**src/rtl/rx_ptp_slot_sched.sv**
```systemverilog
// Receive-side PTP frame slot scheduler: XGMII frames into fixed RAM slots, descriptor queue, slot recycling.
// Optional RX_SCHED_FCS_STRIP_EN: reported length (and runt check) excludes the 4-byte FCS.
module rx_ptp_slot_sched #(
  parameter int          NUM_SLOTS  = 4,
  parameter int          SLOT_WORDS = 64,
  parameter logic [7:0]  START_CHAR = 8'hFB,
  parameter logic [7:0]  TERM_CHAR  = 8'hFD,
  localparam int         SW         = $clog2(NUM_SLOTS),
  localparam int         IW         = $clog2(SLOT_WORDS),
  localparam int         AW         = SW + IW,
  localparam int         LW         = $clog2(SLOT_WORDS * 8) + 1
) (
  input  logic          rx_clk,
  input  logic          rx_rst_n,
  input  logic [63:0]   xge_rxd_i,
  input  logic [7:0]    xge_rxc_i,
  output logic          buf_wr_en_o,
  output logic [AW-1:0] buf_wr_addr_o,
  output logic [63:0]   buf_wr_data_o,
  output logic          rdy_valid_o,
  output logic [SW-1:0] rdy_slot_o,
  output logic [LW-1:0] rdy_len_o,
  input  logic          rdy_pop_i,
  input  logic          rel_i,
  input  logic [SW-1:0] rel_slot_i,
  output logic          irq_o,
  output logic [15:0]   drop_cnt_o
);

`ifdef RX_SCHED_FCS_STRIP_EN
  localparam logic [LW-1:0] FCS_BYTES = LW'(4);
`else
  localparam logic [LW-1:0] FCS_BYTES = LW'(0);
`endif
  // Runt threshold is on the reported length, so it moves with the FCS strip.
  localparam logic [LW-1:0] RUNT_MIN = LW'(64) + FCS_BYTES;
  localparam logic [IW:0]   IDX_FULL = (IW+1)'(SLOT_WORDS);

  typedef enum logic [1:0] {IDLE, RECV, DROP} fsm_t;
  typedef enum logic [1:0] {S_FREE, S_FILL, S_READY, S_HELD} slot_t;

  logic [63:0]   rxd_q;
  logic [7:0]    rxc_q;
  fsm_t          st_q, st_d;
  slot_t         slot_st_q [NUM_SLOTS];
  slot_t         slot_st_d [NUM_SLOTS];
  logic [SW-1:0] cur_q, cur_d;
  logic [IW:0]   idx_q, idx_d;
  logic          wr_en_q, wr_en_d;
  logic [AW-1:0] wr_addr_q, wr_addr_d;
  logic [63:0]   wr_data_q, wr_data_d;
  logic          irq_q;
  logic [15:0]   drop_q;

  logic [SW-1:0] fifo_slot_q [NUM_SLOTS];
  logic [LW-1:0] fifo_len_q  [NUM_SLOTS];
  logic [SW-1:0] wr_ptr_q, rd_ptr_q;
  logic [SW:0]   cnt_q;

  logic          w_data, w_start, w_term, w_any_term, seen_ctl;
  logic [2:0]    term_k;
  logic [LW-1:0] len_full, push_len;
  logic          push, pop_ok, drop_inc, alloc_req, alloc_ok;
  logic [SW-1:0] alloc_slot;

  // Terminate counts only when it is the first control lane of the word.
  always_comb begin
    w_data     = (rxc_q == 8'h00);
    w_start    = rxc_q[0] && (rxd_q[7:0] == START_CHAR);
    w_term     = 1'b0;
    w_any_term = 1'b0;
    term_k     = '0;
    seen_ctl   = 1'b0;
    for (int i = 0; i < 8; i++) begin
      if (rxc_q[i]) begin
        if (rxd_q[8*i +: 8] == TERM_CHAR) begin
          w_any_term = 1'b1;
          if (!seen_ctl) begin
            w_term = 1'b1;
            term_k = 3'(i);
          end
        end
        seen_ctl = 1'b1;
      end
    end
  end

  assign len_full = {idx_q, 3'b000} + LW'(term_k);
  assign pop_ok   = rdy_pop_i && (cnt_q != '0);

  always_comb begin
    st_d       = st_q;
    slot_st_d  = slot_st_q;
    cur_d      = cur_q;
    idx_d      = idx_q;
    wr_en_d    = 1'b0;
    wr_addr_d  = wr_addr_q;
    wr_data_d  = wr_data_q;
    push       = 1'b0;
    push_len   = len_full - FCS_BYTES;
    drop_inc   = 1'b0;
    alloc_req  = 1'b0;
    alloc_ok   = 1'b0;
    alloc_slot = '0;

    case (st_q)
      IDLE: begin
        if (w_start) alloc_req = 1'b1;
      end
      RECV: begin
        if (w_data) begin
          if (idx_q == IDX_FULL) begin
            slot_st_d[cur_q] = S_FREE;
            drop_inc         = 1'b1;
            st_d             = DROP;
          end else begin
            wr_en_d   = 1'b1;
            wr_addr_d = {cur_q, idx_q[IW-1:0]};
            wr_data_d = rxd_q;
            idx_d     = idx_q + 1'b1;
          end
        end else if (w_term) begin
          // A partial tail word on a full slot has nowhere to go.
          if ((term_k != 3'd0) && (idx_q == IDX_FULL)) begin
            slot_st_d[cur_q] = S_FREE;
            drop_inc         = 1'b1;
          end else begin
            if (term_k != 3'd0) begin
              wr_en_d   = 1'b1;
              wr_addr_d = {cur_q, idx_q[IW-1:0]};
              wr_data_d = rxd_q;
            end
            if (len_full < RUNT_MIN) begin
              slot_st_d[cur_q] = S_FREE;
              drop_inc         = 1'b1;
            end else begin
              slot_st_d[cur_q] = S_READY;
              push             = 1'b1;
            end
          end
          st_d = IDLE;
        end else begin
          slot_st_d[cur_q] = S_FREE;
          drop_inc         = 1'b1;
          if (w_start) alloc_req = 1'b1;
          else         st_d      = DROP;
        end
      end
      DROP: begin
        if (w_start)         alloc_req = 1'b1;
        else if (w_any_term) st_d      = IDLE;
      end
      default: st_d = IDLE;
    endcase

    // Allocation sees slots released this cycle as still HELD.
    if (alloc_req) begin
      for (int i = NUM_SLOTS - 1; i >= 0; i--) begin
        if (slot_st_d[i] == S_FREE) begin
          alloc_ok   = 1'b1;
          alloc_slot = SW'(i);
        end
      end
      if (alloc_ok) begin
        slot_st_d[alloc_slot] = S_FILL;
        cur_d                 = alloc_slot;
        idx_d                 = '0;
        st_d                  = RECV;
      end else begin
        drop_inc = 1'b1;
        st_d     = DROP;
      end
    end

    if (pop_ok) slot_st_d[fifo_slot_q[rd_ptr_q]] = S_HELD;
    if (rel_i && (slot_st_q[rel_slot_i] == S_HELD)) slot_st_d[rel_slot_i] = S_FREE;
  end

  always_ff @(posedge rx_clk or negedge rx_rst_n) begin
    if (!rx_rst_n) begin
      rxd_q     <= '0;
      rxc_q     <= '0;
      st_q      <= IDLE;
      cur_q     <= '0;
      idx_q     <= '0;
      wr_en_q   <= 1'b0;
      wr_addr_q <= '0;
      wr_data_q <= '0;
      irq_q     <= 1'b0;
      drop_q    <= '0;
      wr_ptr_q  <= '0;
      rd_ptr_q  <= '0;
      cnt_q     <= '0;
      for (int i = 0; i < NUM_SLOTS; i++) begin
        slot_st_q[i]   <= S_FREE;
        fifo_slot_q[i] <= '0;
        fifo_len_q[i]  <= '0;
      end
    end else begin
      rxd_q     <= xge_rxd_i;
      rxc_q     <= xge_rxc_i;
      st_q      <= st_d;
      cur_q     <= cur_d;
      idx_q     <= idx_d;
      wr_en_q   <= wr_en_d;
      wr_addr_q <= wr_addr_d;
      wr_data_q <= wr_data_d;
      irq_q     <= push;
      for (int i = 0; i < NUM_SLOTS; i++) slot_st_q[i] <= slot_st_d[i];
      if (drop_inc && (drop_q != 16'hFFFF)) drop_q <= drop_q + 16'd1;
      if (push) begin
        fifo_slot_q[wr_ptr_q] <= cur_q;
        fifo_len_q[wr_ptr_q]  <= push_len;
        wr_ptr_q              <= wr_ptr_q + SW'(1);
      end
      if (pop_ok) rd_ptr_q <= rd_ptr_q + SW'(1);
      cnt_q <= cnt_q + (SW+1)'(push) - (SW+1)'(pop_ok);
    end
  end

  assign buf_wr_en_o   = wr_en_q;
  assign buf_wr_addr_o = wr_addr_q;
  assign buf_wr_data_o = wr_data_q;
  assign rdy_valid_o   = (cnt_q != '0);
  assign rdy_slot_o    = fifo_slot_q[rd_ptr_q];
  assign rdy_len_o     = fifo_len_q[rd_ptr_q];
  assign irq_o         = irq_q;
  assign drop_cnt_o    = drop_q;

endmodule
```
**config.mk**
```make
export PLATFORM = asap7
export DESIGN_NAME = rx_ptp_slot_sched
export DESIGN_NICKNAME = d
export VERILOG_FILES = /design/src/rtl/rx_ptp_slot_sched.sv
export SDC_FILE = /design/constraint.sdc
export NUM_CORES = 1
export LEC_CHECK = 0
export BUFFER_PORTS_ARGS = -buffer_cell BUFx2_ASAP7_75t_R
export CAP_MARGIN = 20
export CELL_PAD_IN_SITES_DETAIL_PLACEMENT = 0
export CELL_PAD_IN_SITES_GLOBAL_PLACEMENT = 1
export CORE_MARGIN = 1.5
export CORE_UTILIZATION = 35
export CORNER = TC
export DETAILED_ROUTE_END_ITERATION = 8
export GPL_ROUTABILITY_DRIVEN = 1
export HOLD_SLACK_MARGIN = 5.0
export PLACE_DENSITY = 0.66
export SYNTH_ARGS = -nofsm -noshare
export SYNTH_HDL_FRONTEND = slang
export SYNTH_SLANG_ARGS = --single-unit
export TNS_END_PERCENT = 30
```
**constraint.sdc**
```tcl
# times in ps, capacitances in fF
create_clock -name rx_clk -period 831 [get_ports rx_clk]
set_input_delay 166.2 -clock rx_clk [delete_from_list [all_inputs] [get_ports rx_clk]]
set_output_delay 166.2 -clock rx_clk [all_outputs]
set_load 1 [all_outputs]
```
* Yosys cells after proc, flatten, opt, wreduce, memory -nomap -nowiden
Index checks and enable logic that the tools add are counted.
Cells by class: add/sub/neg operators 7, eq/ne operators 21, reduce and logical (&&, ||, !) cells 24, bitwise operators 17, magnitude comparators 12, muxes and demuxes 155
Operator list (number):
- $mux 64 | 5
- $mux 8 | 15
- $mux 1 | 74
- $eq 8x8->1 const B | 9
- $mux 3 | 18
- $mux 2 | 22
- $bwmux 40 | 1
- $mux 7 | 5
- $mux 10 | 3
- $bmux 10 s2 | 1
- $demux 10 s2 | 1
- $demux 2 s2 | 5
- $ge 3x3->1 const B | 6
- $not 2->3 | 6
- $add 16x1->16 const B | 1
- $and 8x8->8 | 2
- $ne 16x16->1 const B | 1
- $not 8->8 | 2
- $lt 3x1->1 const B | 5
- $add 10x3->10 | 1
- $logic_and 1x1->1 | 10
- $logic_not 2->1 | 5
- $lt 10x7->1 const B | 1
- $reduce_and 5->1 | 2
- other kinds (24) | 35
Storage, ports and cells: logic and storage cells 261, flip-flop bits (word level) 236, output and inout bits 103, bits of input ports 78

* Longest topological paths before layout
depth after elaboration 48, gate-level depth with buffers 13, mapped depth without buffers 10

* Worst setup path before layout
OpenSTA, ideal clock, no wires.
kind reg2reg, start point register rxc_q[0], end point register drop_q[10] (netlist: drop_cnt_o[10]), required time 804.2 ps, path buffers 3, cell stages (with the launch flop) 14, setup time 26.8 ps, period minus slack after synthesis 470.2 ps, slack 360.8 ps, arrival time 443.3 ps, cell sequence DFFASRHQNx1 AND4x1 AND3x1 BUFx3 NAND3x1 OA21x2 BUFx3 AO21x1 AND2x2 AO221x2 OA21x2 BUFx6f OR4x1 AOI22x1
Between the ends: word-level cells in the longest chain between the ends 38, elaborated cells between the ends (all ways) 82, those cells by class 1 x add/sub; 1 x order compare; 71 x mux; 9 x reduce/logical
RTL lines:
- from (decl) | line 43 | logic [7:0] rxc_q;
- from (signal assigned) | line 201 | rxc_q <= xge_rxc_i;
- $mux 1 | line 75 | if (rxc_q[i]) begin
- $mux 1 | line 78 | if (!seen_ctl) begin
- $mux 1 | line 76 | if (rxd_q[8*i +: 8] == TERM_CHAR) begin
- $mux 1 | line 75
- $mux 3 | line 78
- $mux 3 | line 76
- $mux 3 | line 75
- $mux 3 | line 78
- [... 19 more ...]
- $mux 8 | line 111 | if (w_data) begin
- $mux 8 | line 106 | case (st_q)
- $logic_not 2->1 | line 159 | if (slot_st_d[i] == S_FREE) begin
- $mux 1 (4 in series) | line 159
- $mux 1 | line 157 | if (alloc_req) begin
- $mux 1 | line 164 | if (alloc_ok) begin
- $mux 1 * | line 157
- $logic_and 1x1->1 * | line 210 | if (drop_inc && (drop_q != 16'hFFFF)) drop_q <= drop_q + 16'd1;
- to (signal assigned) | line 210
- to (decl) | line 53 | logic [15:0] drop_q;
Mark *: on every way between the ends. The rest lies on a longest branch, timed or not. The select of a mux whose other input is x is not followed. A chain may end at the register's enable or synchronous reset.

* Worst setup path in the final report
start point register rd_ptr_q[1], end point output port rdy_slot_o[0]
Between the ends: word-level cells in the longest chain between the ends 4
RTL lines:
- from (decl) | line 57 | logic [SW-1:0] wr_ptr_q, rd_ptr_q;
- from (signal assigned) | line 216 | if (pop_ok) rd_ptr_q <= rd_ptr_q + SW'(1);
- $not 2->3 (implied by the code) | line 225 | assign rdy_slot_o = fifo_slot_q[rd_ptr_q];
- $bmux 2 s2 | line 225
- $mux 2 (implied by the code) (2 in series) | line 225
- to (decl) | line 21 | output logic [SW-1:0] rdy_slot_o,
Every way passes these cells. The select of a mux whose other input is x is not followed.

==> flow_results.org <==
** Detailed routing
- Drt wl/cell :: 2.13 um
- 1st-iter DRT viols :: 245
- Highest signal layer in the routed design :: M5
- Number of vias per cell after detailed routing :: 6.37
- After detailed routing, the number of remaining DRC violations is 0.
- Routed M2 length :: 1.30 mm
- Detailed-route via count :: 9,889
- M3 wire len :: 1.54 mm
- In this run the remaining antenna-violating nets after routing total 0.
- Number of iterations in the first detailed-routing pass :: 4
- The final layout contains routed wiring with a total length of 3.32 mm.
- M4 wirelength from detailed routing :: 316 um

** Clock network
- Clock-pin slew on the worst setup and hold paths :: 16 ps
- Post-CTS Repair Setup Buffers :: 0
- TritonCTS Buffers :: 29
- CTS built an H-tree with a depth of 1.
- Clock tree synthesis found a total of 236 sinks.
- In this run, post-CTS repair resized a total of 0 instances.
- Hold Buf Count CTS :: 0
- Counting along the longest clock path gives a buffer depth of 3.
- The root buffer cell chosen for the clock tree is BUFx4.
- TritonCTS built the clock tree.
- Clock insertion delay at the later pin of the skew report :: 103 ps

** Placement
- Routability-driven placement finished with a final weighted congestion of 0.555.
- Number of I/O port buffers :: 180
- Post-DP Area :: 179 um2
- Post-DP HPWL :: 2.44 mm

** Synthesis
- Combined area of all synthesized cells :: 154 um2
- Number of synthesized register bits :: 236
- For this run, asynchronously set or reset flops after synthesis account for 100%.
- Synth warnings :: 1
- Main synth FF type :: DFFASRHQNx1
- Average cell area after synthesis :: 0.158 um2
- After technology mapping, the gate count stands at 974.
- Of the synthesized area, sequential elements account for 58.1%.
- After synthesis, the netlist uses 39 different library cells.

** Cells and area
- After routing the design area is 188 um2.
- Growth of design area from synthesis to finish :: 22.0%
- Antenna Cells :: 0
- Fraction of final layout cells with drive strength greater than 1 :: 31.3%
- The library cells used most frequently in the layout, excluding fill and tap cells, are DFFASRHQNx1, TIEHIx1, BUFx2.
- Final core utilization :: 43.1%
- Final layout net count :: 1,455

** Floorplanning
- Number of rows created at floorplan :: 77
- The initial utilization of the core area, before any placement, comes to 35.4%.
- In this run the vertical extent of the chip is 24.0 um.
- Area of the die :: 575 um2
- The core region is 436 um2.
- Number of ports placed on the die boundary :: 181
- In this run the horizontal extent of the chip is 24.0 um.

** Worst setup path
- Buffers plus inverters on the worst setup path :: 2
- In this run the critical register-to-register path is launched from rxc_q[6].
- Data on the critical path is required at its endpoint by 665 ps.
- STA classifies the critical path startpoint as a register.
- Tracing the worst setup path back leads to its startpoint at rd_ptr_q[1].
- The worst setup path is of the reg -> out kind.
- Slowest cell delay on critical path :: 108 ps
- Data arrival time of the critical path :: 411 ps
- Peak fanout along the critical path :: 14
- The kind of cell with the highest combined delay along the critical path is flip-flops.
- CP max-delay cell :: DFFASRHQNx1
- STA classifies the critical path endpoint as an output port.
- Cell-by-cell trace of the critical path :: INVx1 > OA211x2 > AO21x1 > BUFx2

** Hold path
- The min-delay analysis places its worst path in the category reg -> reg.
- Worst hold path startpoint :: drop_cnt_o[15]

** STA
- The worst path uses 69.4% of the clock period.
- Skew final :: 7.81 ps
- For the pin with the worst max-slew slack, the measured transition is 265 ps.
- Setup violations remaining at the end of the flow were counted as 0.
- Total Negative Setup Slacks :: 0 ps
- RSZ-0062 raised after global routing :: false
- The number of hold violations in the final report was 0.
- Worst slew margin relative to its limit :: 17.3%
- Number of pins with negative max-slew slack in the final report :: 0
- Derived from the worst setup path, the maximum achievable clock frequency is 1.73 GHz.
- Time the worst path needs with I/O delays and setup :: 577 ps

** Pwr
- Power per cell area :: 3740 mW/mm2
- The analysis attributes to cell leakage a power of 141 nW.
- IR analysis of the VDD net gives a maximum drop of 2460 uV.

** Status
- The run finished with clean final reports.

** Global routing
- Wire length of the first global-routing pass :: 5.14 mm
- The number of global-route vias before repair came to 9,141.
- Entering global routing, the biggest net connects 115 pins.
- For this run, the total global-route usage over all layers was measured as 6.85%.
- Total congestion overflow :: 0

** Job
- Max-cap violations :: 0
[synth_stat cells, types with 10 or more instances]
| master | instances | area [um2] |
|---|---|---|
| DFFASRHQNx1 | 236 | 89.5 |
| INVx1 | 148 | 6.47 |
| NAND2x1 | 128 | 11.2 |
| OA21x2 | 106 | 10.8 |
| BUFx2 | 46 | 3.35 |
| AND2x2 | 43 | 3.76 |
| AO21x1 | 39 | 3.41 |
| AOI21x1 | 32 | 3.73 |
| NOR2x1 | 30 | 2.62 |
| OR4x1 | 24 | 2.45 |
| OR3x1 | 21 | 1.84 |
| AND3x1 | 17 | 1.49 |
| OA211x2 | 13 | 1.52 |
| XNOR2x2 | 11 | 1.76 |
| OAI21x1 | 10 | 1.17 |
[report_power, final]
group | internal [mW] | total (mW) | switching (mW)
registers | 0.238 | 0.257 | 0.0184
clock network | 0.195 | 0.316 | 0.121
logic | 0.0611 | 0.130 | 0.0691
total | 0.494 | 0.703 | 0.209
[path summary, 6_finish.rpt]
path                                  end  slack, ps  cells after the start
setup / recovery            rdy_slot_o[0]        254                      4
hold / removal             drop_cnt_o[15]         60                      1
setup reg to reg            drop_cnt_o[3]        322                     10
hold reg to reg            drop_cnt_o[15]         60                      1
max in group asynchronous       rxd_q[45]        557                      3
min in group asynchronous           irq_o         66                      1
[state kept, by name, summed over array words and instances (netlist names)]
name and cells:
idx_q 7, drop_cnt_o 16, cur_q 2, rxc_q 8
wr_ptr_q 2, buf_wr_en_o 1, rxd_q 64, irq_o 1
buf_wr_addr_o 8, slot_st_q 8, rd_ptr_q 2, cnt_q 3
buf_wr_data_o 64, fifo_slot_q 8, fifo_len_q 40, st_q 2
[area by class of cell]
cell class | count | area (um2)
fillers | 2264 | 248
flip-flops and latches | 236 | 89.5
multi-input cells | 539 | 54.4
repair buffers | 186 | 14.2
tie cells | 236 | 10.3
clock buffers | 52 | 8.51
inverters | 148 | 6.47
well taps | 154 | 4.49
clock inverters | 2 | 0.146
[routing by layer]
| metal | GRT usage [%] | vias up |
|---|---|---|
| M7 | 0 | - |
| M6 | 0 | 0 |
| M5 | 2.07 | 0 |
| M4 | 2.83 | 146 |
| M3 | 13.2 | 466 |
| M2 | 15.6 | 5570 |
| M1 | - | 3707 |
[logic make-up after synthesis]
kind of cell	synth area share, %
flops	58.1
xor+xnor	2.02
fa+ha+maj	0.132
compound gates	15.1
other cells	0.0284
simple gates	18.0
buf+inv	6.64
[through the flow]
step	setup slack (ps)	power [mW]	std cells	hold WS [ps]
after floorplan	361	0.360	1209	57.0
after global placement	333	0.392	1498	59.3
after detailed placement	329	0.393	1498	60.6
after CTS	240	0.709	1552	58.0
after global routing	221	0.732	1553	52.3
final	254	0.703	1553	60.4
Note: power is estimated with default switching activity, not from simulation.
